## config.mk

```make
export PLATFORM = ihp-sg13g2
export DESIGN_NAME = auto_range_ctrl
export DESIGN_NICKNAME = d
export VERILOG_FILES = /design/src/rtl/auto_range_ctrl.sv
export SDC_FILE = /design/constraint.sdc
export NUM_CORES = 1
export LEC_CHECK = 0
export BUFFER_PORTS_ARGS = -buffer_cell sg13g2_buf_2
export CELL_PAD_IN_SITES_DETAIL_PLACEMENT = 2
export CELL_PAD_IN_SITES_GLOBAL_PLACEMENT = 2
export CORE_AREA = 20 20 126 129
export DETAILED_ROUTE_END_ITERATION = 7
export DIE_AREA = 0 0 146 149
export PLACE_DENSITY = 0.73
export SYNTH_ARGS = -nofsm -noshare
export SYNTH_HDL_FRONTEND = slang
export SYNTH_SLANG_ARGS = --single-unit
```

## constraint.sdc

```tcl
create_clock -name CLK -period 1.2 [get_ports CLK]
set_input_delay 0.24 -clock CLK [delete_from_list [all_inputs] [get_ports CLK]]
set_output_delay 0.24 -clock CLK [all_outputs]
set_load 0.01 [all_outputs]
```

## src/rtl/auto_range_ctrl.sv

```systemverilog
// auto_range_ctrl: measurement sequencer for a frequency counter.
// Runs a CLEAR / GATE / SETTLE / EVAL / STORE cycle, times the gate window
// from a 1 ms prescaler, and optionally steps the range up or down.
// Optional feature macro: AUTORANGE_EN. When it is defined, the block
// steps the range automatically. When it is undefined, Auto is ignored and
// the range always comes from Man_sel.
module auto_range_ctrl #(
    parameter int TICKS_1MS = 50000
) (
    input  logic        CLK,
    input  logic        RST,
    input  logic        Run,
    input  logic        Auto,
    input  logic [1:0]  Man_sel,
    input  logic [15:0] CNT,
    input  logic        OVF,
    output logic        GATE,
    output logic        CLR,
    output logic        Store,
    output logic [1:0]  F_sel,
    output logic        Busy,
    output logic        Ovr
);

    typedef enum logic [2:0] {
        S_IDLE, S_CLEAR, S_GATE, S_SETTLE, S_EVAL, S_STORE
    } state_t;

    localparam logic [15:0] PRE_LAST = 16'(TICKS_1MS - 1);

    state_t      state, state_nx;
    logic [15:0] pre_cnt, pre_nx;
    logic [9:0]  ms_cnt, ms_nx;
    logic        settle_cnt, settle_nx;
    logic [1:0]  f_sel_nx;
    logic        ovr_nx;
    logic        over, under;

`ifdef AUTORANGE_EN
    logic        auto_q, auto_nx;
`else
    logic        auto_unused;
    assign auto_unused = Auto;
`endif

    // Last ms index of the gate window for a range code (gate_ms - 1)
    function automatic logic [9:0] last_ms(input logic [1:0] f);
        case (f)
            2'b00:   return 10'd999;
            2'b01:   return 10'd99;
            2'b10:   return 10'd9;
            default: return 10'd0;
        endcase
    endfunction

    assign over  = OVF || (CNT > 16'd9999);
    assign under = !OVF && (CNT < 16'd1000);

    // State, counters, range and flag registers
    always_ff @(posedge CLK or posedge RST) begin
        if (RST) begin
            state      <= S_IDLE;
            pre_cnt    <= '0;
            ms_cnt     <= '0;
            settle_cnt <= 1'b0;
            F_sel      <= 2'b00;
            Ovr        <= 1'b0;
`ifdef AUTORANGE_EN
            auto_q     <= 1'b0;
`endif
        end else begin
            state      <= state_nx;
            pre_cnt    <= pre_nx;
            ms_cnt     <= ms_nx;
            settle_cnt <= settle_nx;
            F_sel      <= f_sel_nx;
            Ovr        <= ovr_nx;
`ifdef AUTORANGE_EN
            auto_q     <= auto_nx;
`endif
        end
    end

    // Next-state, counter and range decisions
    always_comb begin
        state_nx  = state;
        pre_nx    = pre_cnt;
        ms_nx     = ms_cnt;
        settle_nx = settle_cnt;
        f_sel_nx  = F_sel;
        ovr_nx    = Ovr;
`ifdef AUTORANGE_EN
        auto_nx   = auto_q;
`endif
        case (state)
            S_IDLE: begin
                if (Run) state_nx = S_CLEAR;
            end
            S_CLEAR: begin
                pre_nx    = '0;
                ms_nx     = '0;
                settle_nx = 1'b0;
`ifdef AUTORANGE_EN
                // Mode is frozen here so mid-cycle changes wait for the next CLEAR
                auto_nx = Auto;
                if (!Auto) f_sel_nx = Man_sel;
`else
                f_sel_nx = Man_sel;
`endif
                state_nx = S_GATE;
            end
            S_GATE: begin
                if (pre_cnt == PRE_LAST) begin
                    pre_nx = '0;
                    if (ms_cnt == last_ms(F_sel)) begin
                        settle_nx = 1'b0;
                        state_nx  = S_SETTLE;
                    end else begin
                        ms_nx = ms_cnt + 10'd1;
                    end
                end else begin
                    pre_nx = pre_cnt + 16'd1;
                end
            end
            S_SETTLE: begin
                // Two dead cycles so the counter datapath can finish
                if (settle_cnt) begin
                    settle_nx = 1'b0;
                    state_nx  = S_EVAL;
                end else begin
                    settle_nx = 1'b1;
                end
            end
            S_EVAL: begin
`ifdef AUTORANGE_EN
                if (auto_q && over && (F_sel != 2'b11)) begin
                    f_sel_nx = F_sel + 2'd1;
                    state_nx = S_CLEAR;
                end else if (auto_q && under && (F_sel != 2'b00)) begin
                    f_sel_nx = F_sel - 2'd1;
                    state_nx = S_CLEAR;
                end else begin
                    ovr_nx   = over;
                    state_nx = S_STORE;
                end
`else
                ovr_nx   = over;
                state_nx = S_STORE;
`endif
            end
            S_STORE: begin
                state_nx = Run ? S_CLEAR : S_IDLE;
            end
            default: state_nx = S_IDLE;
        endcase
    end

    // Moore outputs registered from the next state
    always_ff @(posedge CLK or posedge RST) begin
        if (RST) begin
            GATE  <= 1'b0;
            CLR   <= 1'b0;
            Store <= 1'b0;
            Busy  <= 1'b0;
        end else begin
            GATE  <= (state_nx == S_GATE);
            CLR   <= (state_nx == S_CLEAR);
            Store <= (state_nx == S_STORE);
            Busy  <= (state_nx != S_IDLE);
        end
    end

endmodule

```

# Word-level counts from Yosys, hierarchy flattened
# Index checks and enable logic that the tools add are counted.
totals:
  ff_bits: 37
  output_inout_bits: 7
  elab_cells: 54
classes:
  n_addsub: 2
  n_lt_le_gt_ge: 1
  n_eq_ne: 15
  mux: 18
  reduce_logical: 8
ops:
  columns: ["cell", "count"]
  rows:
  - ["$mux 10", 4]
  - ["$pmux 16 s2", 1]
  - ["$pmux 10 s3", 1]
  - ["$pmux 10 s2", 1]
  - ["$pmux 3 s6", 1]
  - ["$add 16x1->16 const B", 1]
  - ["$eq 16x16->1 const B", 1]
  - ["$gt 16x14->1 const B", 1]
  - ["$mux 16", 1]
  - ["$mux 3", 4]
  - ["$add 10x1->10 const B", 1]
  - ["$eq 10x10->1", 1]
  - ["$eq 3x2->1 const B", 3]
  - ["$eq 3x3->1 const B", 3]
  - ["$eq 3x1->1 const B", 2]
  - ["$ne 2x2->1 const B", 3]
  - ["$reduce_and 3->1", 2]
  - ["$reduce_bool 3->1", 2]
  - ["$mux 1", 4]
  - ["$logic_not 3->1", 1]
  - ["$pmux 1 s3", 1]
  - ["$eq 2x1->1 const B", 1]
  - ["$eq 2x2->1 const B", 1]
  - ["$logic_not 2->1", 1]
  - ["other kinds (2)", 2]

# Longest topological paths before layout
# Gate-level depths: netlist of run 1.
depth:
  word_depth: 9
  mapped_depth: 8
  depth_no_buf: 6

# Least setup slack after synthesis of run 1
# Ideal clock, no wire load.
synth_timing:
  path_type: "register to register"
  start: "reg pre_cnt[2]"
  end: "reg ms_cnt[2]"
  setup_time_ns: 0.118
  arrival_ns: 1.121
  required_ns: 1.082
  setup_slack_ns: -0.039
  path_stages_with_launch: 7
  period_less_slack_ns: 1.239
  path_cell_list: "dfrbpq_1 > nand4_1 > nor4_2 > a21oi_2 > nor2_2 > nand4_1 > mux2_1"
synth_via:
  elab_chain_len: 3
synth_lines:
  columns: ["item", "line", "text"]
  rows:
  - ["start: declaration", "32", "logic [15:0] pre_cnt, pre_nx;"]
  - ["start signal: assignment", "73", "pre_cnt <= pre_nx;"]
  - ["$eq 16x16->1", "113", "if (pre_cnt == PRE_LAST) begin"]
  - ["$ne 2x2->1 (no line)", null, null]
  - ["$reduce_and 3->1 (no line)", null, null]
  - ["end signal: assignment", "74", "ms_cnt <= ms_nx;"]
  - ["end: declaration", "33", "logic [9:0] ms_cnt, ms_nx;"]
# Every way passes these cells.
# A chain may end at the register's enable or synchronous reset.

# Worst setup path after layout of run 1
layout_timing:
  start: "reg pre_cnt[3]"
  end: "reg ms_cnt[8]"
# Same word-level chain as after synthesis.

==> impl_metrics.yaml, run 1 <==
global_route:
  grt_pass1_wl_um: 14000
  grt_max_degree: 9
  gr-usage-metal3: 0.0840
  grt_usage: 0.0578
  grt_util_metal2: 0.157
  grt_overflow: 0
  busiest_layer: "Metal2"
  use_metal4: 0
  antenna_found_initial: 0
  grt_pass1_vias: 2127
timing:
  fin_ws_ns: -0.0722
  setup-violations-final: 15
  maxSlewViolCount: 0
  max_freq_mhz: 786
  hold_viol: 0
  setup_tns_ns: -0.503
  drv_fanout: 0
  rsz0062_at_grt: "yes"
  skew_ns: 0.00554
  hold_slack_ns: 0.164
  post-route-min-period_ns: 1.27
  post-route-period-util: 1.06
  maxSlewHeadroom: 0.891
  max_slew.worst_pin.slew_ns: 0.272
routing:
  via_count: 2026
  drc: 0
  totalWireLength_um: 9190
  wl_metal2_um: 5260
  dr_wl_metal4_um: 128
  drtIter0Drc: 128
  wl_metal3_um: 3800
  firstDrtPassIters: 4
  drtAntennaViolNets: 0
  wl_per_cell_um: 26.4
  vias_per_cell: 5.82
clock_network:
  clk_latency_ns: 0.24
  h-tree-depth: 3
  cts_tree: "built"
  cts_made_buffers: 9
  cts-root-buf: "buf_4"
  ctsLongestPathBuffers: 2
  cts_sinks: 37
  clkTransAtPathRegs_ns: 0.05
place:
  io_buffers: 24
  gp_congestion: 0.542
  place_hpwl_um: 6580
  placed_area_um2: 4350
setup_path:
  r2r-end: "ms_cnt[8]"
  criticalPathCategory: "reg -> reg"
  endpoint: "ms_cnt[8]"
  cp-end-kind: "flop"
  ff2ff_setup_slack_ns: -0.07
  worstPathArrival_ns: 1.39
  startpoint: "pre_cnt[3]"
  cp_max_fo: 6
  rr_worst_depth: 8
  r2r_start: "pre_cnt[3]"
  cp_data_required_time_ns: 1.31
  cp-start-kind: "flop"
cells_and_area:
  layout_common_cells: "buf_1, buf_2, dfrbpq_1"
  final_cell_area_um2: 4850
  final_common_cell: "buf_1"
  seqCellArea_um2: 1830
  drive_gt1_frac: 0.230
  fillCellCount: 757
  diodes: 0
  area_delta_synth_final_pct: 31.4
  multi_input_area_um2: 1820
  final_nets: 366
hold_path:
  min-delay-start: "Man_sel[1]"
  hp-class: "in -> reg"
floorplanning:
  initial_core_util: 0.331
  die_area_um2: 21800
  taps: 0
  rows: 28
  fp.dieH_um: 149
  die_x_um: 146
  core_area_um2: 11200
  io_pins: 30
yosys:
  ys_seq_elements: 37
  ys_types: 30
  syn_nets: 260
  synth_area_per_cell_um2: 15.6
  yosysSeqAreaShare: 0.491
  yosysWarnings: 1
  syn_inst: 237
  netlist_area_um2: 3690
power:
  ir_drop_v: 0.00321
  power_uw: 2350
  power_density_nw_per_um2: 484
  power_leakage_uw: 0.410
status:
  status: "complete, but fails checks"
  violations: "negative setup slack"
run:
  cap_violations: 0
through the flow:
stage	utilization	setup WS, ns	instances
3_5_place_dp	0.389	-0.0899	314
4_1_cts	0.419	-0.0352	339
6_report	0.434	-0.0722	348
3_3_place_gp	0.389	-0.0499	314
2_1_floorplan	-	0.00229	237
5_1_grt	0.434	-0.150	348
worst min path at each step:
| stage | slack [ns] | depth (start not counted) | to |
|---|---|---|---|
| detailed placement | 0.30 | 1 | pre_cnt[5] |
| CTS | 0.16 | 3 | F_sel[0] |
| finish | 0.16 | 3 | F_sel[1] |
| global route | 0.15 | 3 | F_sel[1] |
| floorplan | 0.27 | 1 | pre_cnt[1] |
| global placement | 0.29 | 1 | pre_cnt[5] |
repair_timing:
item,4_1_cts,5_1_grt
pin swaps,6,20
setup buffers,9,9
hold buffers,0,0
setup endpoints to repair,17,26
cloned,0,0
gates resized for setup,15,18
registers in the layout, summed over array words and instances, names as in the netlist:
register,flops
Store,1
GATE,1
state,3
CLR,1
Ovr,1
F_sel,2
settle_cnt,1
Busy,1
pre_cnt,16
ms_cnt,10
report_power, final:
part / total (uW) / internal (uW) / switching [uW]
Combinational: 69.7 / 34.6 / 35.1
Sequential: 1640 / 1640 / 1.83
Clock: 642 / 320 / 322
Yosys cell counts:
library cell	instances	area [um^2]
or2_1	1	9.07
or4_1	1	14.5
and4_1	1	14.5
nand3b_1	1	12.7
dfrbpq_1	37	1810
nor4_1	7	76.2
and3_1	4	50.8
and2_1	9	81.6
nand4_1	7	76.2
nor4_2	2	43.5
nor2b_1	3	27.2
a22oi_1	4	43.4
nand2_2	1	10.9
a21oi_1	12	109
inv_1	16	87.1
a21o_1	7	88.9
xor2_1	6	87.1
a221oi_1	1	14.5
o21ai_1	25	227
nand2_1	24	174
nor2_2	1	10.9
nand2b_1	5	45.4
nor2_1	19	138
nor3_1	8	72.6
a21oi_2	1	14.5
buf_1	10	72.6
nand3_1	15	136
xnor2_1	4	58.1
or3_1	1	12.7
mux2_1	4	72.6
final cells by class:
type / instances / share of cell area
flip-flops and latches: 37 / 0.376
multi-input cells: 174 / 0.374
repair buffers: 105 / 0.196
clock buffers: 13 / 0.0329
inverters: 16 / 0.0179
clock inverters: 3 / 0.00336
cell families (layout without fill, tap and decap cells):
logic type | after synthesis | after routing | synth area share
flip-flops | 37 | 37 | 0.491
XOR/XNOR | 10 | 10 | 0.0393
buffers and inverters | 26 | 137 | 0.0432
AND/OR/NAND/NOR | 110 | 110 | 0.273
AO/OA/AOI/OAI | 50 | 50 | 0.135
multiplexers | 4 | 4 | 0.0196
critical path, stage by stage (launching register included):
cell and delay (ns):
dfrbpq_2 0.19, nand4_1 0.18, nor4_2 0.17, buf_2 0.13, a21o_2 0.16, buf_1 0.11
nand2_2 0.05, xor2_1 0.10, nor2_1 0.06
metal layers:
metal   share of wire  up-vias
Metal1              -     1073
Metal2           0.57      934
Metal3           0.41       19
Metal4          0.014        0
Metal5              0        -
No activity file was read; power rests on OpenSTA's default activity.
==> inputs of run 2 (changes only) <==
--- a/config.mk
+++ b/config.mk
@@ -9,8 +9,8 @@
 export CELL_PAD_IN_SITES_DETAIL_PLACEMENT = 2
 export CELL_PAD_IN_SITES_GLOBAL_PLACEMENT = 2
-export CORE_AREA = 20 20 126 129
+export CORE_AREA = 20 20 121 124
 export DETAILED_ROUTE_END_ITERATION = 7
-export DIE_AREA = 0 0 146 149
-export PLACE_DENSITY = 0.73
+export DIE_AREA = 0 0 141 144
+export PLACE_DENSITY = 0.76
 export SYNTH_ARGS = -nofsm -noshare
 export SYNTH_HDL_FRONTEND = slang
==> constraint.sdc (replaced) <==
create_clock -name CLK -period 1.3 [get_ports CLK]
set_input_delay 0 -clock CLK [delete_from_list [all_inputs] [get_ports CLK]]
set_output_delay 0 -clock CLK [all_outputs]
set_load 0.1 [all_outputs]
==> run 2 against run 1 <==
Against the previous run:
- the run still ends with negative setup slack unresolved
- largest cell class unchanged
- clock power shrank 16%
- via count shrank 0.44%
- first-iteration DRC count rose by 13%
- critical path depth is 1 lower
- flip-flop and latch count did not move
- critical path type unchanged
- non-clock buffer count decreased by 15
- die area down 6.7%
- highest routed layer unchanged
- final cell count down 5.5%
- sequential power is 8% lower
==> impl_metrics.yaml, run 2 (synthesis gave the netlist of run 1 again) <==
setup_path:
  ff2ff_setup_slack_ns: -0.14
  criticalPathCategory: "reg -> reg"
  endpoint: "ms_cnt[5]"
  cp_max_fo: 6
  cp-start-kind: "flop"
  cp_data_required_time_ns: 1.41
  startpoint: "pre_cnt[5]"
  rr_worst_depth: 7
  r2r-end: "ms_cnt[5]"
  cp-end-kind: "flop"
  worstPathArrival_ns: 1.55
  r2r_start: "pre_cnt[5]"
floorplanning:
  initial_core_util: 0.373
  fp.dieH_um: 144
  rows: 26
  taps: 0
  die_x_um: 141
  die_area_um2: 20300
  core_area_um2: 9910
  io_pins: 30
timing:
  maxSlewHeadroom: 0.892
  maxSlewViolCount: 0
  rsz0062_at_grt: "yes"
  fin_ws_ns: -0.136
  max_slew.worst_pin.slew_ns: 0.271
  post-route-period-util: 1.10
  hold_viol: 0
  setup-violations-final: 10
  post-route-min-period_ns: 1.44
  skew_ns: 0.00660
  drv_fanout: 0
  setup_tns_ns: -0.561
  max_freq_mhz: 696
global_route:
  grt_pass1_wl_um: 13700
  grt_usage: 0.0591
  grt_max_degree: 9
  grt_pass1_vias: 2123
  antenna_found_initial: 0
  grt_overflow: 0
status:
  status: "complete, but fails checks"
  violations: "negative setup slack"
clock_network:
  cts-root-buf: "buf_4"
  clkTransAtPathRegs_ns: 0.05
  cts_tree: "built"
  ctsLongestPathBuffers: 2
  cts_made_buffers: 9
  h-tree-depth: 3
  clk_latency_ns: 0.23
  cts_sinks: 37
cells_and_area:
  largest_reg_flops: 16
  final_common_cell: "buf_1"
  drive_gt1_frac: 0.204
  reg.largest.list: "pre_cnt x16, ms_cnt x10, state x3"
  final_nets: 351
  diodes: 0
  regMostFlops: "pre_cnt"
  area_delta_synth_final_pct: 26.3
  layout_common_cells: "buf_1, buf_2, dfrbpq_1"
routing:
  via_count: 2017
  wl_per_cell_um: 27.5
  drc: 0
  vias_per_cell: 6.13
  drtAntennaViolNets: 0
  totalWireLength_um: 9060
  drtIter0Drc: 144
  firstDrtPassIters: 4
power:
  pwr-share-clk: 0.254
  p_seq_frac: 0.711
  ir_drop_v: 0.00602
  switchingPower_uw: 322
  power_density_nw_per_um2: 456
  power_frac_comb: 0.036
  power_uw: 2130
  power_leakage_uw: 0.341
  p_int_uw: 1810
  netSwitchingFraction: 0.151
place:
  pre_cts_slack_ns: -0.0628
  io_buffers: 24
  place_hpwl_um: 6300
  gp_congestion: 0.545
run:
  cap_violations: 0
hold_path:
  hp-class: "in -> async"
-- run 2: cell types whose count changed in the layout (fill, tap and decap cells not counted), sizes merged --
cell,delta
buf,-24
dlygate4sd3,+5
-- run 2: area by class of cell --
cell class              instances  area [um^2]
clock buffers                   9          131
clock inverters                 3         16.3
fillers                       664         5240
inverters                      16         87.1
multi-input cells             174         1790
flip-flops and latches         37         1820
repair buffers                 90          827
-- run 2: through the flow --
stage	hold slack (ns)	instance area [um^2]	cells	utilization
finish	0.165	4670	329	0.471
global placement	0.162	4190	292	0.423
floorplan	0.0956	3700	237	-
detailed placement	0.172	4190	292	0.423
global route	0.173	4670	329	0.471
CTS	0.175	4520	321	0.456
-- run 2: worst min-delay path by stage --
stage,start,endpoint,slack (ns),cells after the start
after detailed placement,Man_sel[0],F_sel[0],0.17,3
final,RST,F_sel[1],0.17,2
after CTS,RST,F_sel[1],0.17,2
after global placement,Man_sel[0],F_sel[0],0.16,3
after floorplan,Man_sel[0],F_sel[0],0.1,2
after global routing,RST,F_sel[1],0.17,2
-- run 2: metal layers --
metal   GRT usage  routed length, um  vias to the layer above
Metal1          -                  -                     1037
Metal2      0.153               5180                      951
Metal3     0.0905               3740                       29
Metal4          0                137                        0
Metal5          0                  0                        -
-- run 2: what timing repair did --
action                                  CTS  global route
gates resized for setup                   2            20
pin swaps                                 5            14
hold endpoints to repair                  4             0
setup buffers                            12             9
hold buffers                              5             0
endpoints found under the setup margin   14            24
-- run 2: power by group through the flow --
stage	registers (uW)	clock network (uW)	logic, uW
floorplan	1540	0	22.1
global placement	1530	0	66.0
detailed placement	1530	0	68.1
CTS	1510	547	76.5
global route	1510	594	81.9
finish	1510	540	75.8
-- run 2: critical path, cell delays in order, from the launching register on --
cell and delay, ns:
dfrbpq_1 0.21, nand2b_1 0.11, nor4_2 0.28, a21oi_2 0.20, buf_1 0.13, nor4_2 0.20
xnor2_1 0.14, nor2_1 0.05
==> inputs of run 3 (changes only) <==
- RECOVER_POWER: unset -> 50
==> run 3 against run 2 <==
Against the previous run:
- the run still ends with negative setup slack unresolved
- clock-buffer cell count stayed put
- die area unchanged
- combinational power decreased by 4.5%
- final cell count is the same
- sequential share of layout area is 0.17 points higher
- routed wire length about the same
- critical path type unchanged
- hold slack got worse by 0.028 ns
- clock power barely moved
- critical endpoint unchanged
- fmax about the same
==> impl_metrics.yaml, run 3 (synthesis gave the netlist of run 1 again) <==
floorplanning:
  core_area_um2: 9910
  rows: 26
  die_area_um2: 20300
  initial_core_util: 0.373
  fp.dieH_um: 144
  io_pins: 30
  die_x_um: 141
  taps: 0
cells_and_area:
  drive_gt1_frac: 0.195
  area_delta_synth_final_pct: 25.8
  largest_reg_flops: 16
  final_cell_area_um2: 4650
  final_common_cell: "buf_1"
  final_nets: 351
  reg.largest.list: "pre_cnt x16, ms_cnt x10, state x3"
  diodes: 0
  regMostFlops: "pre_cnt"
  layout_common_cells: "buf_1, dfrbpq_1, buf_2"
clock_network:
  cts_made_buffers: 9
  clk_latency_ns: 0.23
  clkTransAtPathRegs_ns: 0.05
  ctsLongestPathBuffers: 2
  cts-root-buf: "buf_4"
  h-tree-depth: 3
  cts_sinks: 37
  cts_tree: "built"
timing:
  hold_slack_ns: 0.138
  maxSlewHeadroom: 0.890
  maxSlewViolCount: 0
  post-route-min-period_ns: 1.44
  hold_viol: 0
  setup-violations-final: 10
  drv_fanout: 0
  fin_ws_ns: -0.135
  post-route-period-util: 1.10
  max_slew.worst_pin.slew_ns: 0.276
  max_freq_mhz: 697
  skew_ns: 0.00660
  rsz0062_at_grt: "yes"
global_route:
  grt_util_metal2: 0.153
  grt_usage: 0.0591
  busiest_layer: "Metal2"
  grt_pass1_vias: 2123
  use_metal4: 0
  antenna_found_initial: 0
  grt_max_degree: 9
  gr-usage-metal3: 0.0905
  grt_pass1_wl_um: 13700
  grt_overflow: 0
place:
  io_buffers: 24
  place_hpwl_um: 6300
  gp_congestion: 0.545
  placed_area_um2: 4190
power:
  ir_drop_v: 0.00559
  power_leakage_uw: 0.341
  power_density_nw_per_um2: 457
routing:
  firstDrtPassIters: 4
  drtIter0Drc: 124
  wl_per_cell_um: 27.5
  totalWireLength_um: 9060
  vias_per_cell: 6.16
  via_count: 2027
  drtAntennaViolNets: 0
  drc: 0
setup_path:
  cp_data_required_time_ns: 1.41
  endpoint: "ms_cnt[5]"
  cp_max_fo: 6
  cp-start-kind: "flop"
  criticalPathCategory: "reg -> reg"
  r2r-end: "ms_cnt[5]"
  startpoint: "pre_cnt[5]"
  ff2ff_setup_slack_ns: -0.14
  worstPathArrival_ns: 1.55
  rr_worst_depth: 7
  cp-end-kind: "flop"
  r2r_start: "pre_cnt[5]"
status:
  violations: "negative setup slack"
  status: "complete, but fails checks"
run:
  cap_violations: 0
hold_path:
  hp-class: "in -> async"
## run 3: worst min-delay path by stage
stage	start	endpoint	slack, ns
6_report	RST	F_sel[1]	0.14
5_1_grt	RST	F_sel[1]	0.15
4_1_cts	RST	F_sel[1]	0.17
3_5_place_dp	Man_sel[0]	F_sel[0]	0.17
3_3_place_gp	Man_sel[0]	F_sel[0]	0.16
2_1_floorplan	Man_sel[0]	F_sel[0]	0.1
## run 3: final cells by class
class / instances / area (um^2)
clock buffer: 9 / 131
clock inverter: 3 / 16.3
timing repair buffer: 90 / 807
fill: 666 / 5260
sequential: 37 / 1820
multi-input combinational: 174 / 1790
inverter: 16 / 87.1
## run 3: stage by stage
step / TNS [ns] / setup slack [ns] / cells / total power, uW / utilization
floorplan: 0 / 0.0608 / 237 / 1560 / -
global placement: 0 / 0.0441 / 292 / 1600 / 0.423
detailed placement: -0.373 / -0.0628 / 292 / 1600 / 0.423
CTS: -0.0138 / -0.00743 / 321 / 2140 / 0.456
global route: -2.12 / -0.206 / 329 / 2180 / 0.469
finish: -0.558 / -0.135 / 329 / 2130 / 0.469
## run 3: layer usage
metal	vias up	wire (um)
Metal2	965	5180
Metal1	1037	-
Metal5	-	0
Metal4	0	118
Metal3	25	3760
## run 3: report_power, final
group	switching (uW)	total [uW]	internal, uW
registers	1.98	1510	1510
clock network	279	540	261
logic	40.5	72.4	31.8
## run 3: what timing repair did
item | in CTS | in global routing
hold endpoints to repair | 4 | 0
setup buffers | 12 | 9
hold buffers | 5 | 0
setup endpoints to repair | 14 | 24
pin swaps | 5 | 14
gates resized for setup | 2 | 20
## run 3: worst max-delay path, stage by stage, from the launching register on
cell      delay (ns)
dfrbpq_1        0.21
nand2b_1        0.11
nor4_2          0.28
a21oi_2         0.20
buf_1           0.13
nor4_2          0.20
xnor2_1         0.14
nor2_1          0.05
